Note: the PDK is modified. The flow below ran on ASAP7 with modified .lib files, in which the cells' delays, pin capacitances and power were randomly rescaled. The results are therefore not those of the original ASAP7. The other PDK files (.lef, .gds, wire RC) are unchanged.

<file path="src/rtl/tetris_pkg.sv">
// Shared board geometry, cell type, colour codes and engine state encoding for the
// board memory arbiter and its clients.
package tetris_pkg;

    localparam int unsigned BOARD_COLS = 10;
    localparam int unsigned BOARD_ROWS = 20;
    localparam int unsigned CELL_W     = 3;
    localparam int unsigned ADDR_W     = 8;

    typedef logic [CELL_W-1:0] cell_t;

    localparam cell_t CellEmpty = 3'd0;
    localparam cell_t CellI     = 3'd1;
    localparam cell_t CellO     = 3'd2;
    localparam cell_t CellT     = 3'd3;
    localparam cell_t CellS     = 3'd4;
    localparam cell_t CellZ     = 3'd5;
    localparam cell_t CellJ     = 3'd6;
    localparam cell_t CellL     = 3'd7;

    typedef logic [2:0] eng_state_t;

    localparam eng_state_t StIdle     = 3'd0;
    localparam eng_state_t StClear    = 3'd1;
    localparam eng_state_t StShiftRd  = 3'd2;
    localparam eng_state_t StShiftWr  = 3'd3;
    localparam eng_state_t StShiftTop = 3'd4;
    localparam eng_state_t StDone     = 3'd5;

    function automatic int unsigned cell_addr(input int unsigned row, input int unsigned col,
                                              input int unsigned cols);
        return row * cols + col;
    endfunction

endpackage

</file>
<file path="src/rtl/board_mem_arbiter_if.sv">
// Board memory access bus: video read port plus game-logic read/write port.
// master = requesters (renderer, game logic), slave = board_mem_arbiter.
interface board_mem_arbiter_if
    import tetris_pkg::*;
#(
    parameter int unsigned AW = ADDR_W,
    parameter int unsigned CW = CELL_W
);
    logic          vid_req;
    logic [AW-1:0] vid_addr;
    logic [CW-1:0] vid_rdata;

    logic          gl_req;
    logic          gl_we;
    logic [AW-1:0] gl_addr;
    logic [CW-1:0] gl_wdata;
    logic          gl_gnt;
    logic          gl_rvalid;
    logic [CW-1:0] gl_rdata;

    modport master (
        output vid_req, vid_addr, gl_req, gl_we, gl_addr, gl_wdata,
        input  vid_rdata, gl_gnt, gl_rvalid, gl_rdata
    );

    modport slave (
        input  vid_req, vid_addr, gl_req, gl_we, gl_addr, gl_wdata,
        output vid_rdata, gl_gnt, gl_rvalid, gl_rdata
    );
endinterface

</file>
<file path="src/rtl/board_ram.sv">
// Single-port board storage with registered read; no reset so it maps onto block or
// distributed RAM.
module board_ram #(
    parameter int unsigned Depth = 200,
    parameter int unsigned AW    = 8,
    parameter int unsigned CW    = 3
) (
    input  logic          clk_i,
    input  logic          we_i,
    input  logic [AW-1:0] addr_i,
    input  logic [CW-1:0] wdata_i,
    output logic [CW-1:0] rdata_o
);

    logic [CW-1:0] mem_q [Depth];

    always_ff @(posedge clk_i) begin
        if (we_i) begin
            mem_q[addr_i] <= wdata_i;
        end
        rdata_o <= mem_q[addr_i];
    end

endmodule

</file>
<file path="src/rtl/board_mem_arbiter.sv">
// Shares the single board RAM port: video > maintenance engine > game logic.
// Define BOARD_ARB_SHIFT_EN to build the row-shift engine; otherwise only clear exists.
module board_mem_arbiter
    import tetris_pkg::*;
#(
    parameter int unsigned COLS = BOARD_COLS,
    parameter int unsigned ROWS = BOARD_ROWS,
    parameter int unsigned CW   = CELL_W,
    parameter int unsigned AW   = ADDR_W
) (
    input  logic                clk_25MHz,
    input  logic                reset_n,
    board_mem_arbiter_if.slave  bus,
    input  logic                clear_start,
    input  logic                shift_start,
    input  logic [4:0]          shift_row,
    output logic                eng_busy,
    output logic                eng_done
);

    localparam int unsigned NumCells = ROWS * COLS;
    localparam int unsigned ColW     = (COLS > 1) ? $clog2(COLS) : 1;
    localparam logic [AW-1:0]   LastAddr = AW'(NumCells - 1);
    localparam logic [ColW-1:0] LastCol  = ColW'(COLS - 1);

    eng_state_t    state_q, state_d;
    logic [AW-1:0] clr_addr_q, clr_addr_d;

    logic          eng_we;
    logic [AW-1:0] eng_addr;
    logic [CW-1:0] eng_wdata;

    logic          ram_we;
    logic [AW-1:0] ram_addr;
    logic [CW-1:0] ram_wdata;
    logic [CW-1:0] ram_rdata;
    logic          addr_ok;

    logic          vid_rd_q, gl_rd_q, oor_q;
    logic          slot_free;

    assign slot_free  = ~bus.vid_req;
    assign eng_busy   = (state_q != StIdle);
    assign eng_done   = (state_q == StDone);
    assign bus.gl_gnt = bus.gl_req & ~bus.vid_req & ~eng_busy;

`ifdef BOARD_ARB_SHIFT_EN
    logic [4:0]      row_q, row_d;
    logic [ColW-1:0] col_q, col_d;
    logic [CW-1:0]   hold_q;
    logic            eng_re, eng_rd_q;
`else
    logic unused_shift;
    assign unused_shift = ^{shift_start, shift_row};
`endif

    always_comb begin
        state_d    = state_q;
        clr_addr_d = clr_addr_q;
        eng_we     = 1'b0;
        eng_addr   = clr_addr_q;
        eng_wdata  = '0;
`ifdef BOARD_ARB_SHIFT_EN
        row_d      = row_q;
        col_d      = col_q;
        eng_re     = 1'b0;
`endif
        case (state_q)
            StIdle: begin
                if (clear_start) begin
                    state_d    = StClear;
                    clr_addr_d = '0;
                end
`ifdef BOARD_ARB_SHIFT_EN
                else if (shift_start) begin
                    row_d = shift_row;
                    col_d = '0;
                    if (32'(shift_row) >= ROWS) begin
                        state_d = StDone;
                    end else if (shift_row == 5'd0) begin
                        state_d = StShiftTop;
                    end else begin
                        state_d = StShiftRd;
                    end
                end
`endif
            end
            StClear: begin
                if (slot_free) begin
                    eng_we = 1'b1;
                    if (clr_addr_q == LastAddr) begin
                        state_d = StDone;
                    end else begin
                        clr_addr_d = clr_addr_q + AW'(1);
                    end
                end
            end
`ifdef BOARD_ARB_SHIFT_EN
            StShiftRd: begin
                eng_addr = AW'(cell_addr(32'(row_q) - 32'd1, 32'(col_q), COLS));
                if (slot_free) begin
                    eng_re  = 1'b1;
                    state_d = StShiftWr;
                end
            end
            StShiftWr: begin
                eng_addr  = AW'(cell_addr(32'(row_q), 32'(col_q), COLS));
                // Fresh RAM output only in the cycle right after our read; else the held copy.
                eng_wdata = eng_rd_q ? ram_rdata : hold_q;
                if (slot_free) begin
                    eng_we  = 1'b1;
                    state_d = StShiftRd;
                    if (col_q == LastCol) begin
                        col_d = '0;
                        if (row_q == 5'd1) begin
                            state_d = StShiftTop;
                        end else begin
                            row_d = row_q - 5'd1;
                        end
                    end else begin
                        col_d = col_q + ColW'(1);
                    end
                end
            end
            StShiftTop: begin
                eng_addr = AW'(cell_addr(32'd0, 32'(col_q), COLS));
                if (slot_free) begin
                    eng_we = 1'b1;
                    if (col_q == LastCol) begin
                        state_d = StDone;
                    end else begin
                        col_d = col_q + ColW'(1);
                    end
                end
            end
`endif
            StDone:  state_d = StIdle;
            default: state_d = StIdle;
        endcase
    end

    always_comb begin
        ram_we    = 1'b0;
        ram_addr  = bus.gl_addr;
        ram_wdata = bus.gl_wdata;
        if (bus.vid_req) begin
            ram_addr = bus.vid_addr;
        end else if (eng_busy) begin
            ram_addr  = eng_addr;
            ram_we    = eng_we;
            ram_wdata = eng_wdata;
        end else if (bus.gl_req) begin
            ram_we = bus.gl_we;
        end
    end

    assign addr_ok = (32'(ram_addr) < NumCells);

    board_ram #(
        .Depth (NumCells),
        .AW    (AW),
        .CW    (CW)
    ) u_board_ram (
        .clk_i   (clk_25MHz),
        .we_i    (ram_we & addr_ok),
        .addr_i  (ram_addr),
        .wdata_i (ram_wdata),
        .rdata_o (ram_rdata)
    );

    always_ff @(posedge clk_25MHz or negedge reset_n) begin
        if (!reset_n) begin
            state_q    <= StIdle;
            clr_addr_q <= '0;
            vid_rd_q   <= 1'b0;
            gl_rd_q    <= 1'b0;
            oor_q      <= 1'b0;
        end else begin
            state_q    <= state_d;
            clr_addr_q <= clr_addr_d;
            vid_rd_q   <= bus.vid_req;
            gl_rd_q    <= bus.gl_gnt & ~bus.gl_we;
            oor_q      <= ~addr_ok;
        end
    end

`ifdef BOARD_ARB_SHIFT_EN
    always_ff @(posedge clk_25MHz or negedge reset_n) begin
        if (!reset_n) begin
            row_q    <= '0;
            col_q    <= '0;
            hold_q   <= '0;
            eng_rd_q <= 1'b0;
        end else begin
            row_q    <= row_d;
            col_q    <= col_d;
            eng_rd_q <= eng_re;
            if (eng_rd_q) begin
                hold_q <= ram_rdata;
            end
        end
    end
`endif

    // Read data is masked to 0 for out-of-range reads and outside the owner's data cycle.
    assign bus.vid_rdata = (vid_rd_q & ~oor_q) ? ram_rdata : '0;
    assign bus.gl_rvalid = gl_rd_q;
    assign bus.gl_rdata  = (gl_rd_q & ~oor_q) ? ram_rdata : '0;

endmodule

</file>
<file path="src/flat_wrapper.sv">
// flat-port wrapper written by rule: the top's interface ports become plain ports
module board_mem_arbiter_flat import tetris_pkg::*;
#(
    parameter int unsigned COLS = BOARD_COLS,
    parameter int unsigned ROWS = BOARD_ROWS,
    parameter int unsigned CW   = CELL_W,
    parameter int unsigned AW   = ADDR_W
)
  (clk_25MHz, reset_n, clear_start, shift_start, shift_row, eng_busy, eng_done, bus_vid_req, bus_vid_addr, bus_gl_req, bus_gl_we, bus_gl_addr, bus_gl_wdata, bus_vid_rdata, bus_gl_gnt, bus_gl_rvalid, bus_gl_rdata);
  board_mem_arbiter_if #(.AW(AW), .CW(CW)) bus_i ();
  input  logic clk_25MHz;
  input  logic reset_n;
  input  logic clear_start;
  input  logic shift_start;
  input  logic [4:0] shift_row;
  output logic eng_busy;
  output logic eng_done;
  input wire logic [$bits(bus_i.vid_req)-1:0] bus_vid_req;
  input wire logic [$bits(bus_i.vid_addr)-1:0] bus_vid_addr;
  input wire logic [$bits(bus_i.gl_req)-1:0] bus_gl_req;
  input wire logic [$bits(bus_i.gl_we)-1:0] bus_gl_we;
  input wire logic [$bits(bus_i.gl_addr)-1:0] bus_gl_addr;
  input wire logic [$bits(bus_i.gl_wdata)-1:0] bus_gl_wdata;
  output wire logic [$bits(bus_i.vid_rdata)-1:0] bus_vid_rdata;
  output wire logic [$bits(bus_i.gl_gnt)-1:0] bus_gl_gnt;
  output wire logic [$bits(bus_i.gl_rvalid)-1:0] bus_gl_rvalid;
  output wire logic [$bits(bus_i.gl_rdata)-1:0] bus_gl_rdata;
  assign bus_i.vid_req = bus_vid_req;
  assign bus_i.vid_addr = bus_vid_addr;
  assign bus_i.gl_req = bus_gl_req;
  assign bus_i.gl_we = bus_gl_we;
  assign bus_i.gl_addr = bus_gl_addr;
  assign bus_i.gl_wdata = bus_gl_wdata;
  assign bus_vid_rdata = bus_i.vid_rdata;
  assign bus_gl_gnt = bus_i.gl_gnt;
  assign bus_gl_rvalid = bus_i.gl_rvalid;
  assign bus_gl_rdata = bus_i.gl_rdata;
  board_mem_arbiter #(.COLS(COLS), .ROWS(ROWS), .CW(CW), .AW(AW)) u_core (.clk_25MHz(clk_25MHz), .reset_n(reset_n), .bus(bus_i), .clear_start(clear_start), .shift_start(shift_start), .shift_row(shift_row), .eng_busy(eng_busy), .eng_done(eng_done));
endmodule
</file>
<file path="config.mk">
export PLATFORM = asap7
export DESIGN_NAME = board_mem_arbiter_flat
export DESIGN_NICKNAME = d
export VERILOG_FILES = /design/src/rtl/tetris_pkg.sv /design/src/rtl/board_mem_arbiter_if.sv /design/src/rtl/board_ram.sv /design/src/rtl/board_mem_arbiter.sv /design/src/flat_wrapper.sv
export SDC_FILE = /design/constraint.sdc
export NUM_CORES = 1
export LEC_CHECK = 0
export ABC_AREA = 1
export BC_NLDM_LIB_FILES = /design/modified/asap7sc7p5t_AO_RVT_FF_nldm_211120.lib /design/modified/asap7sc7p5t_INVBUF_RVT_FF_nldm_220122.lib /design/modified/asap7sc7p5t_OA_RVT_FF_nldm_211120.lib /design/modified/asap7sc7p5t_SIMPLE_RVT_FF_nldm_211120.lib /design/modified/asap7sc7p5t_SEQ_RVT_FF_nldm_220123.lib
export BUFFER_PORTS_ARGS = -buffer_cell BUFx4_ASAP7_75t_R
export CORE_MARGIN = 1
export CORE_UTILIZATION = 36
export CORNER = BC
export CTS_BUF_LIST = BUFx8_ASAP7_75t_R
export DETAILED_ROUTE_END_ITERATION = 8
export PLACE_DENSITY = 0.51
export SKIP_LAST_GASP = 1
export SYNTH_ARGS = -nofsm -noshare
export SYNTH_HDL_FRONTEND = slang
export SYNTH_SLANG_ARGS = --single-unit
</file>
<file path="constraint.sdc">
# times in ps, capacitances in fF
create_clock -name clk_25MHz -period 330 [get_ports clk_25MHz]
set_input_delay 33 -clock clk_25MHz [delete_from_list [all_inputs] [get_ports clk_25MHz]]
set_output_delay 33 -clock clk_25MHz [all_outputs]
set_load 1 [all_outputs]
</file>
<file path="asap7_excerpts/config.mk">
# Excerpt of asap7/config.mk
# The design's config.mk overrides what is set with ?=.
export DONT_USE_CELLS          = *x1p*_ASAP7* *xp*_ASAP7*
export DONT_USE_CELLS          += SDF* ICG*
export IO_PLACER_H             ?= M4
export IO_PLACER_V             ?= M5
export MIN_ROUTING_LAYER       ?= M2
export MIN_CLK_ROUTING_LAYER   ?= M4
export MAX_ROUTING_LAYER       ?= M7
</file>
<file path="asap7_excerpts/tech.lef">
# Excerpt of asap7/lef/asap7_tech_1x_201209.lef
LAYER M2
  TYPE ROUTING ;
  DIRECTION HORIZONTAL ;
  WIDTH 0.018 ;
  PITCH 0.045 0.036 ;
END M2
LAYER M3
  TYPE ROUTING ;
  DIRECTION VERTICAL ;
  PITCH 0.036 ;
  WIDTH 0.018 ;
END M3
LAYER M4
  TYPE ROUTING ;
  DIRECTION HORIZONTAL ;
  PITCH 0.048 ;
  WIDTH 0.024 ;
END M4
LAYER M5
  TYPE ROUTING ;
  DIRECTION VERTICAL ;
  PITCH 0.048 ;
  WIDTH 0.024 ;
END M5
LAYER M6
  TYPE ROUTING ;
  DIRECTION HORIZONTAL ;
  PITCH 0.064 ;
  WIDTH 0.032 ;
END M6
LAYER M7
  TYPE ROUTING ;
  DIRECTION VERTICAL ;
  PITCH 0.064 ;
  WIDTH 0.032 ;
  TYPE ROUTING ;
  DIRECTION VERTICAL ;
END M7
# Excerpt of asap7/lef/asap7sc7p5t_28_R_1x_220121a.lef
SITE asap7sc7p5t
  CLASS CORE ;
  SIZE 0.054 BY 0.270 ;
END asap7sc7p5t
</file>
<file path="asap7_excerpts/setRC.tcl">
# Excerpt of asap7/setRC.tcl
# Resistance in kohm and capacitance in fF, per um of wire. Final timing uses extracted values instead.
set_layer_rc -layer M2 -resistance 4.62311E-02 -capacitance 1.84542E-01
set_layer_rc -layer M3 -resistance 3.63251E-02 -capacitance 1.53955E-01
set_layer_rc -layer M4 -resistance 2.03083E-02 -capacitance 1.89434E-01
set_layer_rc -layer M5 -resistance 1.93005E-02 -capacitance 1.71593E-01
set_layer_rc -layer M6 -resistance 1.18619E-02 -capacitance 1.76146E-01
set_layer_rc -layer M7 -resistance 1.25311E-02 -capacitance 1.47030E-01
set_wire_rc -signal -resistance 3.23151E-02 -capacitance 1.73323E-01
set_wire_rc -clock -resistance 5.13971E-02 -capacitance 1.44549E-01
</file>
<file path="asap7_excerpts/modified/cells.lib">
/* modified .lib: these are not the original PDK's values */
/* An excerpt, not the whole library; the values are the modified ones that the flow read. Cells:
   for some kinds of gate, the type with the most instances after synthesis of the first run. It
   also covers part of the worst setup path after synthesis of the first run. Some of that path's
   arcs have their delay table, with only the index points near the path's slews and loads. Of an
   arc's conditions, only those that set its delay on the path are kept. The other tables are
   samples, cut to their first index points. Units and nominal conditions, the same in each file,
   are given once. Everything else is left out. */
/* /design/modified/asap7sc7p5t_AO_RVT_FF_nldm_211120.lib (modified) */
library (asap7sc7p5t_AO_RVT_FF_nldm_211120) {
  delay_model : table_lookup;
  capacitive_load_unit (1,ff);
  leakage_power_unit : "1pW";
  time_unit : "1ps";
  voltage_unit : "1V";
  nom_voltage : 0.77;
  lu_table_template (delay_template_7x7_x1) {
    variable_1 : input_net_transition;
    variable_2 : total_output_net_capacitance;
  }
  power_lut_template (power_template_7x7_x1) {
    variable_1 : input_transition_time;
    variable_2 : total_output_net_capacitance;
  }
  cell (AO21x2_ASAP7_75t_R) {
    area : 0.10206;
    pin (Y) {
      direction : output;
      function : "(A1 * A2) + (B)";
      timing () {
        related_pin : "A1";
        timing_sense : positive_unate;
        timing_type : combinational;
        cell_fall (delay_template_7x7_x1) {
          index_1 ("10, 20, 40");
          index_2 ("1.44, 2.88, 5.76");
          values ( \
            "13.0186, 14.7344, 17.5826", \
            "15.2161, 16.9022, 19.7389", \
            "18.7946, 20.5499, 23.4337" \
          );
        }
      }
    }
    pin (A1) {
      direction : input;
      capacitance : 0.607242;
    }
    pin (A2) {
      direction : input;
      capacitance : 0.622847;
    }
    pin (B) {
      direction : input;
      capacitance : 0.623095;
    }
  }
  cell (AOI21x1_ASAP7_75t_R) {
    area : 0.11664;
    leakage_power () {
      value : 165.625;
    }
    pin (Y) {
      direction : output;
      function : "(!A1 * !B) + (!A2 * !B)";
      internal_power () {
        related_pin : "B";
        when : "(!A1 * !A2)";
        rise_power (power_template_7x7_x1) {
          index_1 ("5, 10, 20");
          index_2 ("0.36, 0.72, 1.44");
          values ( \
            "0.35728, 0.36254, 0.368007", \
            "0.351267, 0.354186, 0.359334", \
            "0.355937, 0.356981, 0.358854" \
          );
        }
      }
    }
    pin (A1) {
      direction : input;
      capacitance : 1.21499;
    }
    pin (A2) {
      direction : input;
      capacitance : 1.06797;
    }
    pin (B) {
      direction : input;
      capacitance : 1.21679;
    }
  }
}
/* /design/modified/asap7sc7p5t_INVBUF_RVT_FF_nldm_220122.lib (modified) */
library (asap7sc7p5t_INVBUF_RVT_FF_nldm_211120) {
  lu_table_template (delay_template_7x7_x1) {
    variable_1 : input_net_transition;
    variable_2 : total_output_net_capacitance;
  }
  cell (BUFx2_ASAP7_75t_R) {
    area : 0.0729;
    leakage_power () {
      value : 219.186;
    }
    pin (Y) {
      direction : output;
      function : "A";
    }
    pin (A) {
      direction : input;
      capacitance : 0.444322;
    }
  }
  cell (BUFx3_ASAP7_75t_R) {
    area : 0.08748;
    pin (Y) {
      direction : output;
      function : "A";
      timing () {
        related_pin : "A";
        timing_sense : positive_unate;
        timing_type : combinational;
        cell_fall (delay_template_7x7_x1) {
          index_1 ("5, 10");
          index_2 ("5.76, 11.52, 23.04");
          values ( \
            "12.0465, 15.5489, 22.1745", \
            "13.2206, 16.7243, 23.3599" \
          );
        }
      }
    }
    pin (A) {
      direction : input;
      capacitance : 0.534005;
    }
  }
  cell (INVx1_ASAP7_75t_R) {
    area : 0.04374;
    leakage_power () {
      value : 50.2289;
    }
    pin (Y) {
      direction : output;
      function : "!A";
      timing () {
        related_pin : "A";
        timing_sense : negative_unate;
        timing_type : combinational;
        cell_rise (delay_template_7x7_x1) {
          index_1 ("10, 20");
          index_2 ("2.88, 5.76");
          values ( \
            "13.3435, 21.3991", \
            "17.0388, 25.0986" \
          );
        }
      }
    }
    pin (A) {
      direction : input;
      capacitance : 0.546973;
    }
  }
}
/* /design/modified/asap7sc7p5t_OA_RVT_FF_nldm_211120.lib (modified) */
library (asap7sc7p5t_OA_RVT_FF_nldm_211120) {
  lu_table_template (delay_template_7x7_x1) {
    variable_1 : input_net_transition;
    variable_2 : total_output_net_capacitance;
  }
  power_lut_template (power_template_7x7_x1) {
    variable_1 : input_transition_time;
    variable_2 : total_output_net_capacitance;
  }
  cell (OA22x2_ASAP7_75t_R) {
    area : 0.1458;
    pin (Y) {
      direction : output;
      function : "(A1 * B1) + (A1 * B2) + (A2 * B1) + (A2 * B2)";
      timing () {
        related_pin : "A1";
        timing_sense : positive_unate;
        timing_type : combinational;
        when : "(!A2 * B1 * !B2)";
        cell_rise (delay_template_7x7_x1) {
          index_1 ("20, 40");
          index_2 ("1.44, 2.88, 5.76");
          values ( \
            "16.7146, 18.711, 22.1625", \
            "20.1861, 22.2314, 25.7173" \
          );
        }
      }
    }
    pin (A1) {
      direction : input;
      capacitance : 0.470327;
    }
    pin (A2) {
      direction : input;
      capacitance : 0.500185;
    }
    pin (B1) {
      direction : input;
      capacitance : 0.433666;
    }
    pin (B2) {
      direction : input;
      capacitance : 0.476019;
    }
  }
  cell (OAI21x1_ASAP7_75t_R) {
    area : 0.11664;
    leakage_power () {
      value : 131.867;
    }
    pin (Y) {
      direction : output;
      function : "(!A1 * !A2) + (!B)";
      timing () {
        related_pin : "B";
        timing_sense : negative_unate;
        timing_type : combinational;
        when : "(!A1 * A2)";
        cell_rise (delay_template_7x7_x1) {
          index_1 ("5, 10");
          index_2 ("0.72, 1.44");
          values ( \
            "3.56709, 4.37988", \
            "4.55858, 5.59122" \
          );
        }
      }
      internal_power () {
        related_pin : "B";
        when : "(!A1 * A2)";
        rise_power (power_template_7x7_x1) {
          index_1 ("5, 10, 20");
          index_2 ("0.72, 1.44, 2.88");
          values ( \
            "0.434881, 0.44329, 0.454985", \
            "0.424807, 0.429881, 0.440602", \
            "0.424927, 0.428778, 0.43279" \
          );
        }
      }
    }
    pin (A1) {
      direction : input;
      capacitance : 0.954192;
    }
    pin (A2) {
      direction : input;
      capacitance : 0.830768;
    }
    pin (B) {
      direction : input;
      capacitance : 1.06175;
    }
  }
}
/* /design/modified/asap7sc7p5t_SIMPLE_RVT_FF_nldm_211120.lib (modified) */
library (asap7sc7p5t_SIMPLE_RVT_FF_nldm_250407) {
  lu_table_template (delay_template_7x7) {
    variable_1 : input_net_transition;
    variable_2 : total_output_net_capacitance;
  }
  cell (AND2x2_ASAP7_75t_R) {
    area : 0.08748;
    cell_leakage_power : 212.024;
    leakage_power () {
      value : 212.024;
    }
    pin (Y) {
      direction : output;
      function : "(A * B)";
      timing () {
        related_pin : "B";
        timing_sense : positive_unate;
        timing_type : combinational;
        cell_fall (delay_template_7x7) {
          index_1 ("20, 40, 80");
          index_2 ("1.44, 2.88");
          values ( \
            "17.8311, 19.9478", \
            "22.4006, 24.6512", \
            "28.861, 31.2863" \
          );
        }
      }
    }
    pin (A) {
      direction : input;
      capacitance : 0.435456;
    }
    pin (B) {
      direction : input;
      capacitance : 0.444298;
    }
  }
  cell (NAND2x1_ASAP7_75t_R) {
    area : 0.08748;
    cell_leakage_power : 123.409;
    leakage_power () {
      value : 123.409;
    }
    pin (Y) {
      direction : output;
      function : "(!A) + (!B)";
    }
    pin (A) {
      direction : input;
      capacitance : 0.798445;
    }
    pin (B) {
      direction : input;
      capacitance : 0.799607;
    }
  }
  cell (NAND3x1_ASAP7_75t_R) {
    area : 0.16038;
    pin (Y) {
      direction : output;
      function : "(!A) + (!B) + (!C)";
      timing () {
        related_pin : "B";
        timing_sense : negative_unate;
        timing_type : combinational;
        cell_rise (delay_template_7x7) {
          index_1 ("5, 10, 20");
          index_2 ("1.44, 2.88, 5.76, 11.52");
          values ( \
            "9.40398, 12.6719, 19.0751, 31.7483", \
            "10.7033, 14.0059, 20.4544, 33.161", \
            "13.4498, 16.778, 23.252, 36.0213" \
          );
        }
      }
    }
    pin (A) {
      direction : input;
      capacitance : 1.0513;
    }
    pin (B) {
      direction : input;
      capacitance : 1.02265;
    }
    pin (C) {
      direction : input;
      capacitance : 0.986723;
    }
  }
  cell (NOR2x1_ASAP7_75t_R) {
    area : 0.08748;
    cell_leakage_power : 92.6633;
    leakage_power () {
      value : 92.6633;
    }
    pin (Y) {
      direction : output;
      function : "(!A * !B)";
      timing () {
        related_pin : "A";
        timing_sense : negative_unate;
        timing_type : combinational;
        cell_rise (delay_template_7x7) {
          index_1 ("5, 10");
          index_2 ("0.72, 1.44, 2.88");
          values ( \
            "6.52121, 8.33682, 11.8879", \
            "7.69256, 9.56612, 13.135" \
          );
        }
      }
    }
    pin (A) {
      direction : input;
      capacitance : 0.849763;
    }
    pin (B) {
      direction : input;
      capacitance : 0.861268;
    }
  }
  cell (OR2x2_ASAP7_75t_R) {
    area : 0.08748;
    cell_leakage_power : 154.859;
    leakage_power () {
      value : 154.859;
    }
    pin (Y) {
      direction : output;
      function : "(A) + (B)";
      timing () {
        related_pin : "A";
        timing_sense : positive_unate;
        timing_type : combinational;
        cell_rise (delay_template_7x7) {
          index_1 ("5, 10");
          index_2 ("1.44, 2.88, 5.76");
          values ( \
            "13.141, 15.3079, 19.1278", \
            "14.5768, 16.7381, 20.5651" \
          );
        }
      }
    }
    pin (A) {
      direction : input;
      capacitance : 0.510966;
    }
    pin (B) {
      direction : input;
      capacitance : 0.509117;
    }
  }
  cell (TIEHIx1_ASAP7_75t_R) {
    area : 0.04374;
    cell_leakage_power : 1.02917;
    leakage_power () {
      value : 1.02917;
    }
    pin (H) {
      direction : output;
      function : "1";
    }
  }
}
/* /design/modified/asap7sc7p5t_SEQ_RVT_FF_nldm_220123.lib (modified) */
library (asap7sc7p5t_SEQ_RVT_FF_nldm_220123) {
  lu_table_template (delay_template_7x7) {
    variable_1 : input_net_transition;
    variable_2 : total_output_net_capacitance;
  }
  power_lut_template (passive_power_template_7x1) {
    variable_1 : input_transition_time;
  }
  cell (DFFHQNx1_ASAP7_75t_R) {
    area : 0.2916;
    leakage_power () {
      value : 283.312;
    }
    pin (QN) {
      direction : output;
      function : "IQN";
      timing () {
        related_pin : "CLK";
        timing_sense : non_unate;
        timing_type : rising_edge;
        cell_rise (delay_template_7x7) {
          index_1 ("5, 10, 20");
          index_2 ("0.72, 1.44, 2.88");
          values ( \
            "28.0166, 30.7815, 35.3023", \
            "29.3221, 32.054, 36.5799", \
            "31.4501, 34.2167, 38.7367" \
          );
        }
      }
    }
    pin (CLK) {
      direction : input;
      capacitance : 0.50113;
      internal_power () {
        when : "(!D * !QN)";
        fall_power (passive_power_template_7x1) {
          index_1 ("5, 10");
          values ( \
            "0.649645, 0.644401" \
          );
        }
      }
    }
    pin (D) {
      direction : input;
      capacitance : 0.596496;
    }
    ff (IQN,IQNN) {
      clocked_on : "CLK";
      next_state : "!D";
    }
  }
}
</file>
(results with the modified .lib)
* Word level (Yosys, flattened, before mapping)
Memory sizes are Yosys's and may differ from the RTL's. A register that Yosys moved wholly into a read port is not among the register bits.
Index checks and enable logic that the tools add are counted.
** Storage, ports and cells
- Input port bits :: 31
- Memory bits (writable) :: 600
- Memories :: 1
- Latch bits :: 0
- Register bits after elaboration :: 14
- Memory bits (read-only) :: 0
** Operators by class
- Bitwise logic cells :: 11
- Equality and inequality tests :: 7
- $mul :: 0
- Reductions and logical operators :: 5
- Multiplexer cells :: 20
- Order comparisons :: 1
- Add/sub/neg operators :: 1
- Shift-type cells :: 0
- Div/mod/pow operators :: 0
** Memories
- u_core.u_board_ram.mem_q :: words 200, width 3, rd ports 1, clocked after Yosys merged registers in 1, wr ports 1, line board_ram.sv:15 : logic [CW-1:0] mem_q [Depth];
** Operators by type and width (number)
- $mux 8 :: 5
- $mux 3 :: 7
- $pmux 8 s2 :: 1
- $add 8x1->8 const B :: 1
- $eq 8x8->1 const B :: 1
- $lt 8x8->1 const B :: 1
- $and 1x1->1 :: 6
- $mux 1 :: 6
- $ne 2x2->1 const B :: 3
- $pmux 3 s2 :: 1
- $not 1->1 :: 5
- $reduce_and 4->1 :: 1
- $eq 3x1->1 const B :: 1
- $eq 3x3->1 const B :: 1
- $logic_not 3->1 :: 1
- $reduce_and 3->1 :: 1
- $reduce_bool 3->1 :: 1
- $ne 2x1->1 const B :: 1
- $reduce_bool 2->1 :: 1

* Depth between registers and ports, before layout
Gate-level depths: netlist of the first run.
- Word-level depth :: 7
- Mapped depth :: 17
- Mapped depth without buffers :: 14

* Modules after synthesis
A second synthesis of the first run with hierarchy kept.
** Unflattened totals
- Cells, all modules :: 3970
- Area, all modules :: 480.105 um^2
** Modules (own cells, without submodules)
- board_ram :: cells each 3835, seq. area each 175.835 um^2, area each 463.440 um^2, instances 1
- board_mem_arbiter :: cells each 135, seq. area each 4.928 um^2, area each 16.665 um^2, instances 1

* Worst setup path before layout of the first run
No wires, ideal clock.
- Path type :: input to register
- Start point :: input port bus_vid_req
- End point :: memory u_core.u_board_ram.mem_q[100][1]
- Arrival :: 217.1 ps
- Slack :: 100.1 ps
- Library setup time :: 12.8 ps
- Stages :: 13
- Required time :: 317.2 ps
- Cells stage by stage :: BUFx2 INVx1 OA22x2 OAI21x1 AND2x2 BUFx3 AO21x2 BUFx4f NAND3x1 BUFx3 BUFx3 OAI21x1 OAI21x1
** Between the ends
- Cells in the longest elaborated chain, start to end :: 5
- Elaborated cells between the ends (all ways) :: 7
- Those cells by class :: 1 x order compare; 5 x mux; 1 x bitwise
** Ends and longest elaborated chain
- start: declaration :: line flat_wrapper.sv:18 : input wire logic [$bits(bus_i.vid_req)-1:0] bus_vid_req;
- $mux 8 :: line board_mem_arbiter.sv:146 : if (bus.vid_req) begin
- $lt 8x8->1 :: line board_mem_arbiter.sv:157 : assign addr_ok = (32'(ram_addr) < NumCells);
- $and 1x1->1 :: line board_mem_arbiter.sv:165 : .we_i (ram_we & addr_ok),
- $mux 1 :: line board_ram.sv:18 : if (we_i) begin
- $mux 1 (implied by the code) :: line board_ram.sv:19 : mem_q[addr_i] <= wdata_i;
- end: declaration :: line board_ram.sv:15
Several ways; a longest one is shown, not always the timed one.

* Worst setup path after layout of the first run
- Start point :: register u_core.state_q[2]
- End point :: memory u_core.u_board_ram.mem_q[12][2]
** Between the ends
- Cells in the longest elaborated chain, start to end :: 7
- Elaborated cells between the ends (all ways) :: 13
- Those cells by class :: 1 x order compare; 1 x eq/ne; 9 x mux; 1 x bitwise; 1 x reduce/logical
** Ends and longest elaborated chain
- start: declaration :: line board_mem_arbiter.sv:26 : eng_state_t state_q, state_d;
- start signal: assignment :: line board_mem_arbiter.sv:173 : state_q <= StIdle;
- start signal: assignment :: line board_mem_arbiter.sv:179 : state_q <= state_d;
- $reduce_bool 3->1 / $eq 3x1->1 (equally long branches) :: line board_mem_arbiter.sv:43, board_mem_arbiter.sv:68
- $mux 8 / $mux 1 (equally long branches) :: line board_mem_arbiter.sv:148, board_mem_arbiter.sv:68
- $mux 8 / $mux 1 (equally long branches) :: line board_mem_arbiter.sv:146, board_mem_arbiter.sv:148
- $lt 8x8->1 / $mux 1 (equally long branches) :: line board_mem_arbiter.sv:157, board_mem_arbiter.sv:146
- $and 1x1->1 :: line board_mem_arbiter.sv:165
- $mux 1 :: line board_ram.sv:18
- $mux 1 (implied by the code) :: line board_ram.sv:19
Several ways; a longest one is shown, not always the timed one.

* Cells and area after synthesis of the first run, for the excerpt's cell types
** Cells by type
- OAI21x1 :: number 1696, total area 197.821 um^2
- INVx1 :: number 607, total area 26.550 um^2
- DFFHQNx1 :: number 603, total area 175.835 um^2
- AOI21x1 :: number 458, total area 53.421 um^2
- BUFx2 :: number 295, total area 21.506 um^2
- NAND2x1 :: number 179, total area 15.659 um^2
- OR2x2 :: number 155, total area 13.559 um^2
- BUFx3 :: number 79, total area 6.911 um^2
- NOR2x1 :: number 64, total area 5.599 um^2
- NAND3x1 :: number 20, total area 3.208 um^2
- AND2x2 :: number 16, total area 1.400 um^2
- OA22x2 :: number 4, total area 0.583 um^2
- AO21x2 :: number 1, total area 0.102 um^2
- TIEHIx1 :: number 1, total area 0.044 um^2
- other types (18) :: number 167, total area 20.879 um^2
- total :: number 4345, total area 543.076 um^2

* Slew, load and delay along the worst setup path after synthesis of the first run
No wires, ideal clock.
** Launch
- Path type :: input to register
- Arrival at the input port :: 33.0 ps
** Arcs
- BUFx2 :: pins A->Y, edges fall->fall, input transition 0.0 ps, fanout 5, load capacitance 4.56 fF, arc delay 11.8 ps, output arrival 44.8 ps
- INVx1 :: pins A->Y, edges fall->rise, input transition 10.5 ps, fanout 8, load capacitance 5.57 fF, arc delay 21.1 ps, output arrival 65.9 ps
- OA22x2 :: pins A1->Y, edges rise->rise, input transition 36.9 ps, fanout 1, load capacitance 1.06 fF, arc delay 19.1 ps, output arrival 85.0 ps
- OAI21x1 :: pins B->Y, edges rise->fall, input transition 6.5 ps, fanout 4, load capacitance 5.33 fF, arc delay 12.9 ps, output arrival 97.9 ps
- AND2x2 :: pins B->Y, edges fall->fall, input transition 22.3 ps, fanout 1, load capacitance 0.53 fF, arc delay 17.0 ps, output arrival 114.9 ps
- BUFx3 :: pins A->Y, edges fall->fall, input transition 5.1 ps, fanout 10, load capacitance 8.88 fF, arc delay 14.0 ps, output arrival 128.8 ps
- AO21x2 :: pins A1->Y, edges fall->fall, input transition 12.9 ps, fanout 4, load capacitance 4.59 fF, arc delay 17.1 ps, output arrival 145.9 ps
- BUFx4f :: pins A->Y, edges fall->fall, input transition 11.1 ps, fanout 10, load capacitance 9.88 fF, arc delay 14.4 ps, output arrival 160.3 ps
- NAND3x1 :: pins B->Y, edges fall->rise, input transition 11.4 ps, fanout 6, load capacitance 3.01 fF, arc delay 14.7 ps, output arrival 175.0 ps
- BUFx3 :: pins A->Y, edges rise->rise, input transition 24.3 ps, fanout 10, load capacitance 6.79 fF, arc delay 16.2 ps, output arrival 191.1 ps
- BUFx3 :: pins A->Y, edges rise->rise, input transition 12.4 ps, fanout 10, load capacitance 8.30 fF, arc delay 15.1 ps, output arrival 206.2 ps
- OAI21x1 :: pins A2->Y, edges rise->fall, input transition 14.4 ps, fanout 1, load capacitance 1.06 fF, arc delay 6.6 ps, output arrival 212.9 ps
- OAI21x1 :: pins B->Y, edges fall->rise, input transition 9.2 ps, fanout 1, load capacitance 0.60 fF, arc delay 4.2 ps, output arrival 217.1 ps
** At the end point
- Arrival :: 217.1 ps
- Required time :: 317.2 ps
- Slack :: 100.1 ps

(results with the modified .lib)
==> metrics, run 1 <==
run status finished, final reports clean; Worst Setup EP u_core.u_board_ram.mem_q[12][2]; WP data required 375 ps; Worst setup EP type register; largest net degree at the start of global routing 69; Worst R2R Path Depth 11; Max Fanout on Critical Path 40; gpl congestion roughly 0.56; HPWL Detailed roughly 9200 µm; Final Cycle Share 0.9860; ys flop type DFFHQNx1; reg2reg setup slack 5 ps; slew at the pin closest to its max-slew limit between 150 and 200 ps; YS warnings 1; total track usage 0.09841; WS Path Type register to register; mapped cell area 543.1 µm²; Skew-Pair Late Insertion Delay approximately 52 ps; M4 WL a little over 700 µm; Die Span X slightly above 40 µm; Clk pin slew, worst setup/hold paths around 8.2 ps; global route overflow 0; Clock Skew about 5.2 ps; post-CTS setup repair buffer count 0; Tmin final about 330 ps; Max Root-Sink Buffers 3; Vias/cell between 7 and 8; I/O pin total approximately 40; Non-Filler Instances approximately 4700; Clock Tree Root BUFx8; MaxCap Viol Count 0; routed via count about 38000; Post-DRT Antenna Nets 0; f_max about 3100 MHz; number of remaining DRC errors 0; overall power between 8 and 9 mW; Num Clock Sinks 616; Layout area overhead 5.026%; Final nets 4352; Synth cell types 32; DRT Wirelength roughly 14000 µm; PortBufs 34; CTS Buf Count 93; share of layout cells above drive strength 1 0.1361; M3 wire len 6802 µm; Worst R2R Start u_core.state_q[2]; first-pass GRT wire length just over 20000 µm; leakage approximately 640 nW; dpl cells roughly 4600; Initial Util 0.3628; DR WL/cell a little under 3 µm; CORE AREA between 0.001 and 0.0015 mm²; Setup crit start u_core.state_q[2]; initial DRC count slightly below 500; Placed Instance Area between 500 and 600 µm²; total die area around 0.0017 mm²; Pre-Repair DR Iteration Count 4; H-tree depth 3; post-route cell area 570.4 µm²; Hold Fails Final Rpt 0; Cell Rows ~140; cells after synthesis ~4300; M2 wire length about 5800 µm; reg-to-reg endpoint u_core.u_board_ram.mem_q[12][2]; Chip Height 40.84 µm; Fin Setup TNS 0 ps; Relative slew margins 0.3940; Worst EP arrival between 300 and 400 ps; Seq/Total Area, Yosys 0.3329; Synth Area per Inst about 0.12 µm²; number of global-route vias before repair ~34000; Hold WC Path Type input pin to async pin; worst vdd ir 4.341 mV; max-slew violations 0; diodes inserted 0; Synth Register Bits between 600 and 700; TritonCTS clock tree done; FFs w/ async S/R, synth 0.02110; startpoint types register; final setup fails 0; Fillers 7318; Power Dens Cells around 14000 mW/mm²; RSZ-0062 raised after global routing false
[through the flow]
stage	hold slack, ps	setup slack (ps)	utilization
after floorplan	18.97	100.1	-
after global placement	32.29	37.74	0.3677
after detailed placement	32.39	31.90	0.3677
after CTS	1.380	38.55	0.3810
after global routing	5.653	9.238	0.3810
final	10.28	4.629	0.3810
[critical path, cell delays in order, from the launching register on]
cell	delay (ps)
DFFASRHQNx1	38
BUFx3	18
AOI21x1	15
AOI22x1	6
NAND2x1	27
NOR2x2	14
BUFx3	19
AND2x2	36
INVx1	12
BUFx6f	12
OR2x2	38
OAI21x1	6
[worst min path at each step]
stage	slack (ps)	startpoint	to	cells after the start
after detailed placement	32	u_core.u_board_ram.mem_q[177][2]	u_core.u_board_ram.mem_q[177][2]	2
final	10	reset_n	u_core.clr_addr_q[7]	4
after CTS	1	reset_n	u_core.clr_addr_q[7]	4
after floorplan	19	reset_n	u_core.bus.gl_rvalid	0
after global placement	32	u_core.u_board_ram.mem_q[177][2]	u_core.u_board_ram.mem_q[177][2]	2
after global routing	6	bus_vid_req	u_core.vid_rd_q	3
[sequential cells by signal, indices dropped and copies added, names as in the netlist]
register	count
u_core.bus.gl_rvalid	1
u_core.vid_rd_q	1
u_core.clr_addr_q	8
u_core.u_board_ram.rdata_o	3
u_core.oor_q	1
u_core.u_board_ram.mem_q	600
u_core.state_q	2
[cells in the final DEF, fill, tap and decap left out, types with 2 or more instances in the layout]
master       instances
BUFx3              138
NOR2x2              11
OA211x2              2
NOR2x1              64
INVx3               11
OA21x2               5
NAND3x1             20
OAI21x1           1696
DFFASRHQNx1         13
AND2x2              16
AO32x1               2
BUFx4               34
BUFx6f              64
BUFx2               10
AOI21x1            458
INVx1              637
INVx2               25
AND3x1              12
BUFx8               94
OR3x1                7
AO21x1              61
OR2x2              155
NAND2x2             21
AOI22x1             11
NAND2x1            177
INVx6                2
OA22x2               4
DFFHQNx1           603
TIEHIx1             13
[metal layers]
| metal | global-route usage | part of all wire | vias up |
|---|---|---|---|
| M6 | 0 | 0 | 0 |
| M3 | 0.2045 | 0.50 | 1254 |
| M4 | 0.01653 | 0.053 | 198 |
| M5 | 0.01634 | 0.022 | 0 |
| M2 | 0.2392 | 0.43 | 21989 |
| M1 | - | - | 14329 |
| M7 | 0 | 0 | - |
[Yosys cell counts, types with 2 or more instances]
cell | number | share of area
AOI22x1 | 11 | 0.0030
OA22x2 | 4 | 0.0011
NOR2x2 | 11 | 0.0030
BUFx3 | 79 | 0.013
INVx1 | 607 | 0.049
BUFx4f | 2 | 0.00043
AND3x1 | 12 | 0.0019
DFFASRHQNx1 | 13 | 0.0091
NOR2x1 | 64 | 0.010
OR2x2 | 155 | 0.025
OA211x2 | 2 | 0.00043
INVx3 | 5 | 0.00067
OAI21x1 | 1696 | 0.36
DFFHQNx1 | 603 | 0.32
AOI21x1 | 458 | 0.098
AND2x2 | 16 | 0.0026
OR3x1 | 7 | 0.0011
AO32x1 | 2 | 0.00043
BUFx2 | 295 | 0.040
INVx2 | 12 | 0.0013
NAND2x1 | 179 | 0.029
NAND3x1 | 20 | 0.0059
NAND2x2 | 19 | 0.0051
OA21x2 | 5 | 0.00094
AO21x1 | 61 | 0.0098
[final cells by class]
cell class	instances	area, µm²	area share
clock buffer	94	16.45	0.02883
clock inverter	52	2.712	0.004755
multi-input combinational	2727	306.1	0.5367
tap	358	10.44	0.01830
tie	13	0.5686	0.0009969
sequential	616	180.8	0.3169
timing repair buffer	246	25.60	0.04489
inverter	624	27.73	0.04862
[logic make-up after synthesis]
| logic type | share of synthesized area |
|---|---|
| buf+inv | 0.1039 |
| other cells | 0.00008054 |
| compound gates | 0.4788 |
| flops | 0.3329 |
| simple gates | 0.08441 |
[repair_timing]
item | in CTS | in global routing
endpoints found under the hold margin | 16 | 0
hold buffers | 10 | 0
resized for setup | 0 | 0
endpoints found under the setup margin | 0 | 0
[power breakdown]
part | leakage, nW | switching, mW | internal [mW]
Sequential | 186 | 0.110 | 2.93
Combinational | 416 | 1.59 | 0.697
Clock | 38.1 | 1.04 | 1.85
Note: power is estimated with default switching activity, not from simulation.
==> run 2: changes to the inputs <==
--- a/config.mk
+++ b/config.mk
@@ -9,11 +9,11 @@
 export BC_NLDM_LIB_FILES = /design/modified/asap7sc7p5t_AO_RVT_FF_nldm_211120.lib /design/modified/asap7sc7p5t_INVBUF_RVT_FF_nldm_220122.lib /design/modified/asap7sc7p5t_OA_RVT_FF_nldm_211120.lib /design/modified/asap7sc7p5t_SIMPLE_RVT_FF_nldm_211120.lib /design/modified/asap7sc7p5t_SEQ_RVT_FF_nldm_220123.lib
 export BUFFER_PORTS_ARGS = -buffer_cell BUFx4_ASAP7_75t_R
 export CORE_MARGIN = 1
-export CORE_UTILIZATION = 36
+export CORE_UTILIZATION = 35
 export CORNER = BC
 export CTS_BUF_LIST = BUFx8_ASAP7_75t_R
 export DETAILED_ROUTE_END_ITERATION = 8
-export PLACE_DENSITY = 0.51
+export PLACE_DENSITY = 0.5
 export SKIP_LAST_GASP = 1
 export SYNTH_ARGS = -nofsm -noshare
 export SYNTH_HDL_FRONTEND = slang
(results with the modified .lib)
==> run 2 against run 1 <==
Against the previous run: maximum frequency rose by 9.4%; clock skew fell by 0.43 ps; clock power rose by 4%; die area rose by 2.7%; sequential share of layout area fell by 0.087 points; worst setup slack improved by 28 ps; via count fell by 0.92%; sequential power barely moved; critical path depth rose by 1; combinational power barely moved; first-iteration DRC count fell by 2.4%; critical endpoint is now u_core.u_board_ram.mem_q[15][0].
==> metrics, run 2 (synthesis gave the netlist of run 1 again) <==
gpl congestion about 0.56; Max Root-Sink Buffers 3; share of layout cells above drive strength 1 0.1363; Final Cycle Share 0.9014; worst vdd ir between 4 and 5 mV; DRT Wirelength between 10000 and 15000 µm; post_cts resized 0; Final Worst Setup Slack 32.54 ps; Relative slew margins 0.4079; Worst Hold Slack just under 10 ps; run status finished, final reports clean; Final nets about 4300; overall power between 8 and 9 mW; Post-DRT Antenna Nets 0; Worst EP arrival ~340 ps; Vias/cell between 7 and 8; Tmin final 297.5 ps; Clk pin slew, worst setup/hold paths around 7 ps; WP data required approximately 380 ps; Skew-Pair Late Insertion Delay 53 ps; WS Path Type register to register; most common cell after layout, fill and taps aside OAI21x1; final setup fails 0; most frequent cells in the layout OAI21x1, INVx1, DFFHQNx1, AOI21x1, NAND2x1; Worst setup EP type register; CTS Buf Count 95; Num Clock Sinks 616; initial DRC count 482; Fillers around 7500; HPWL Detailed 9204 µm; total track usage 0.09618; slew at the pin closest to its max-slew limit 189.5 ps; max-slew violations 0; routed via count about 37000; PortBufs 34; RSZ-0062 raised after global routing false; I/O pin total 41; Fin Setup TNS 0 ps; global route overflow 0; H-tree depth 3; Chip Height between 40 and 50 µm; Die Span X slightly above 40 µm; Initial Util 0.3529; Top Registers u_core.u_board_ram.mem_q x600, u_core.clr_addr_q x8, u_core.u_board_ram.rdata_o x3; Hold Fails Final Rpt 0; Largest register FFs 600; leakage roughly 640 nW; diodes inserted 0; DR WL/cell 2.882 µm; Worst R2R Path Depth 12; post-route cell area ~570 µm²; Cell Rows approximately 150; Hold WC Path Type input pin to async pin; Max Fanout on Critical Path 40; pre-CTS WS 25.91 ps; f_max 3362 MHz; Clock Tree Root BUFx8; Placed Instance Area about 550 µm²; Clock Skew 4.735 ps; first-pass GRT wire length a little over 20000 µm; total die area ~0.0017 mm²; number of remaining DRC errors 0; TritonCTS clock tree done; MaxCap Viol Count 0; number of global-route vias before repair approximately 34000; Pre-Repair DR Iteration Count 3; startpoint types register; Layout area overhead 5.316%; Power Dens Cells ~15000 mW/mm²; Most flops, register u_core.u_board_ram.mem_q; CORE AREA between 0.0015 and 0.002 mm²; largest net degree at the start of global routing 60
-- run 2: worst max-delay path, cell delays in order, from the launching register on --
cell and delay (ps):
DFFASRHQNx1 37, BUFx3 16, AOI21x1 14, AOI22x1 6, NAND2x1 18, BUFx3 16, NOR2x2 18, INVx3 22
NOR2x1 28, INVx1 15, BUFx6f 14, OR2x2 31, OAI21x1 6
-- run 2: metrics by stage --
step / instances / utilization
after floorplan: 4357 / -
after global placement: 4574 / 0.3576
after detailed placement: 4574 / 0.3576
after CTS: 4749 / 0.3716
after global routing: 4749 / 0.3716
final: 4749 / 0.3716
-- run 2: final cells by class --
cell class,instances,area (µm²),share of cell area
timing repair buffer,241,25.28,0.04420
tap,363,10.59,0.01851
tie,13,0.5686,0.0009942
sequential,616,180.8,0.3161
clock inverter,69,4.112,0.007189
multi-input combinational,2727,306.1,0.5352
clock buffer,96,16.80,0.02937
inverter,624,27.73,0.04849
-- run 2: repair_timing --
action                                 4_1_cts  5_1_grt
endpoints found under the hold margin       16        0
setup buffers                                0        0
hold buffers                                10        0
-- run 2: worst paths after layout --
| check | endpoint | start | slack (ps) |
|---|---|---|---|
| min in group clk_25MHz | u_core.vid_rd_q | bus_vid_req | 11 |
| worst max-delay path | u_core.u_board_ram.mem_q[15][0] | u_core.state_q[2] | 33 |
| max in group asynchronous | u_core.oor_q | reset_n | 308 |
| worst max register to register | u_core.u_board_ram.mem_q[15][0] | u_core.state_q[2] | 33 |
| worst min register to register | u_core.u_board_ram.mem_q[177][2] | u_core.u_board_ram.mem_q[177][2] | 33 |
| worst min-delay path | u_core.clr_addr_q[7] | reset_n | 10 |
-- run 2: per-layer routing --
layer  vias up  share of wire  wire length (µm)  GRT usage
M1       14339              -                 -          -
M2       21647           0.42              5815     0.2332
M3        1247           0.51              6935     0.2020
M4         188          0.051               700    0.01576
M5           0          0.017               235    0.01347
M6           0              0                 0          0
M7           -              0                 0          0
-- run 2: report_power, final --
group / leakage (nW) / total (mW) / internal (mW) / switching [mW]
logic: 416 / 2.28 / 0.689 / 1.59
registers: 186 / 3.04 / 2.92 / 0.110
clock network: 39.9 / 3.01 / 1.92 / 1.10
==> run 3: changes to the inputs <==
==> constraint.sdc (replaced) <==
# times in ps, capacitances in fF
create_clock -name clk_25MHz -period 300 [get_ports clk_25MHz]
set_input_delay 30 -clock clk_25MHz [delete_from_list [all_inputs] [get_ports clk_25MHz]]
set_output_delay 30 -clock clk_25MHz [all_outputs]
set_load 1 [all_outputs]
(results with the modified .lib)
==> run 3 against run 2 <==
Against the previous run: first-iteration DRC count shrank 5.4%; worst setup slack got worse by 22 ps; die area unchanged; global-route usage rose by 0.14 points; highest routed layer unchanged; clock power increased by 9.0%; final cell count rose by 0.84%; critical path type unchanged; register-to-register slack worse by 22 ps; flip-flop and latch count did not move; critical endpoint is now u_core.u_board_ram.mem_q[183][0].
==> metrics, run 3 (synthesis gave the netlist of run 1 again) <==
Pre-Repair DR Iteration Count 4; first-pass GRT wire length between 20000 and 25000 µm; dpl cells 4608; area of the multi-input gates between 300 and 400 µm²; Worst Hold Launch bus_gl_we; Layout area overhead 6.129%; Tmin final between 200 and 300 ps; share of layout cells above drive strength 1 0.1432; post-route cell area approximately 580 µm²; Post-DRT Antenna Nets 0; Skew-Pair Late Insertion Delay about 51 ps; Max Root-Sink Buffers 3; WP data required 341 ps; Top Registers u_core.u_board_ram.mem_q x600, u_core.clr_addr_q x8, u_core.u_board_ram.rdata_o x3; max-slew violations 0; slew at the pin closest to its max-slew limit around 150 ps; HPWL Detailed between 9000 and 10000 µm; Die Span X slightly above 40 µm; TritonCTS clock tree done; Final Cycle Share 0.9657; reg2reg setup slack about 10 ps; RSZ-0062 raised after global routing false; Largest register FFs 600; M4 WL ~740 µm; total track usage 0.09763; Chip Height 41.39 µm; highest metal used M5; I/O pin total 41; Fillers ~7700; total die area between 0.0015 and 0.002 mm²; Initial Util 0.3529; Final nets between 4000 and 5000; CORE AREA 0.001539 mm²; diodes inserted 0; PortBufs 34; Clock Skew between 4 and 5 ps; Most flops, register u_core.u_board_ram.mem_q; Non-Filler Instances ~4800; Max Fanout on Critical Path 14; M3 wire len between 6000 and 7000 µm; WS Path Type register to register; Vias/cell just under 8; Power Dens Cells approximately 16000 mW/mm²; largest net degree at the start of global routing 49; H-tree depth 3; Worst Hold Slack 10.38 ps; Num Clock Sinks 616; CTS Buf Count 95; Placed Instance Area roughly 550 µm²; DRT Wirelength 13910 µm; initial DRC count ~460; most common cell after layout, fill and taps aside OAI21x1; Cell Rows approximately 150; worst vdd ir between 4 and 5 mV; Setup crit start u_core.state_q[2]; final setup fails 0; M2 wire length 5942 µm; DR WL/cell between 2 and 3 µm; Fin Setup TNS 0 ps; number of global-route vias before repair 33923; Hold Fails Final Rpt 0; MaxCap Viol Count 0; startpoint types register; run status finished, final reports clean; most frequent cells in the layout OAI21x1, INVx1, DFFHQNx1, AOI21x1, NAND2x1; leakage 653.5 nW; Relative slew margins 0.5236; Clk pin slew, worst setup/hold paths 8 ps; Worst R2R Start u_core.state_q[2]; global route overflow 0; routed via count around 38000; Worst setup EP type register; f_max around 3500 MHz; Hold WC Path Type input pin to register; Worst EP arrival about 330 ps; gpl congestion 0.5691; Sequential Area about 180 µm²; number of remaining DRC errors 0; Clock Tree Root BUFx8
==> run 3: changes by cell type in the layout (fill, tap and decap cells not counted), sizes merged <==
cell	before	now
INV	691	689
CKINVDC	2	3
BUF	337	378
==> run 3: stage by stage <==
| step | setup slack, ps | utilization | power (mW) |
|---|---|---|---|
| detailed placement | 3.576 | 0.3600 | 5.953 |
| floorplan | 71.12 | - | 5.479 |
| finish | 10.30 | 0.3745 | 9.177 |
| CTS | 2.163 | 0.3741 | 9.217 |
| global route | 0.3619 | 0.3745 | 9.466 |
| global placement | 5.005 | 0.3600 | 5.945 |
==> run 3: power by group <==
part / internal, mW / switching (mW) / total (mW)
clock: 2.08 / 1.20 / 3.28
combinational: 0.802 / 1.76 / 2.56
sequential: 3.22 / 0.121 / 3.34
==> run 3: worst paths after layout <==
check,endpoint,depth (start not counted)
max in group asynchronous,u_core.state_q[0],5
min in group asynchronous,u_core.clr_addr_q[5],5
worst min register to register,u_core.u_board_ram.mem_q[113][1],2
worst max-delay path,u_core.u_board_ram.mem_q[183][0],13
worst min-delay path,u_core.bus.gl_rvalid,5
worst max register to register,u_core.u_board_ram.mem_q[183][0],13
==> run 3: layer usage <==
metal / up-vias / global-route usage
M1: 14421 / -
M7: - / 0
M6: 0 / 0
M5: 0 / 0.01442
M2: 21967 / 0.2398
M3: 1257 / 0.2023
M4: 215 / 0.01540
==> run 3: cell type report <==
type                    instances  area share
inverters                     624     0.04814
clock buffers                  95     0.02884
multi-input cells            2727      0.5312
tie cells                      13   0.0009866
clock inverters                68    0.007235
flip-flops and latches        616      0.3136
repair buffers                283     0.05161
well taps                     363     0.01837
==> run 3: what timing repair did <==
action                     in CTS  in global routing
setup endpoints to repair       0                229
setup buffers                   0                  6
hold endpoints to repair       17                  0
hold buffers                   12                  0
resized for setup               0                  2
==> run 3: worst max-delay path, cell delays in order, from the launching register on <==
cell	delay, ps
DFFASRHQNx1	39
BUFx3	14
AO21x1	23
OA22x2	18
OAI21x1	10
NOR2x1	19
INVx1	17
AO21x2	27
NAND2x2	25
NOR2x2	26
BUFx3	22
NAND2x2	13
NAND2x1	7
OAI21x1	5
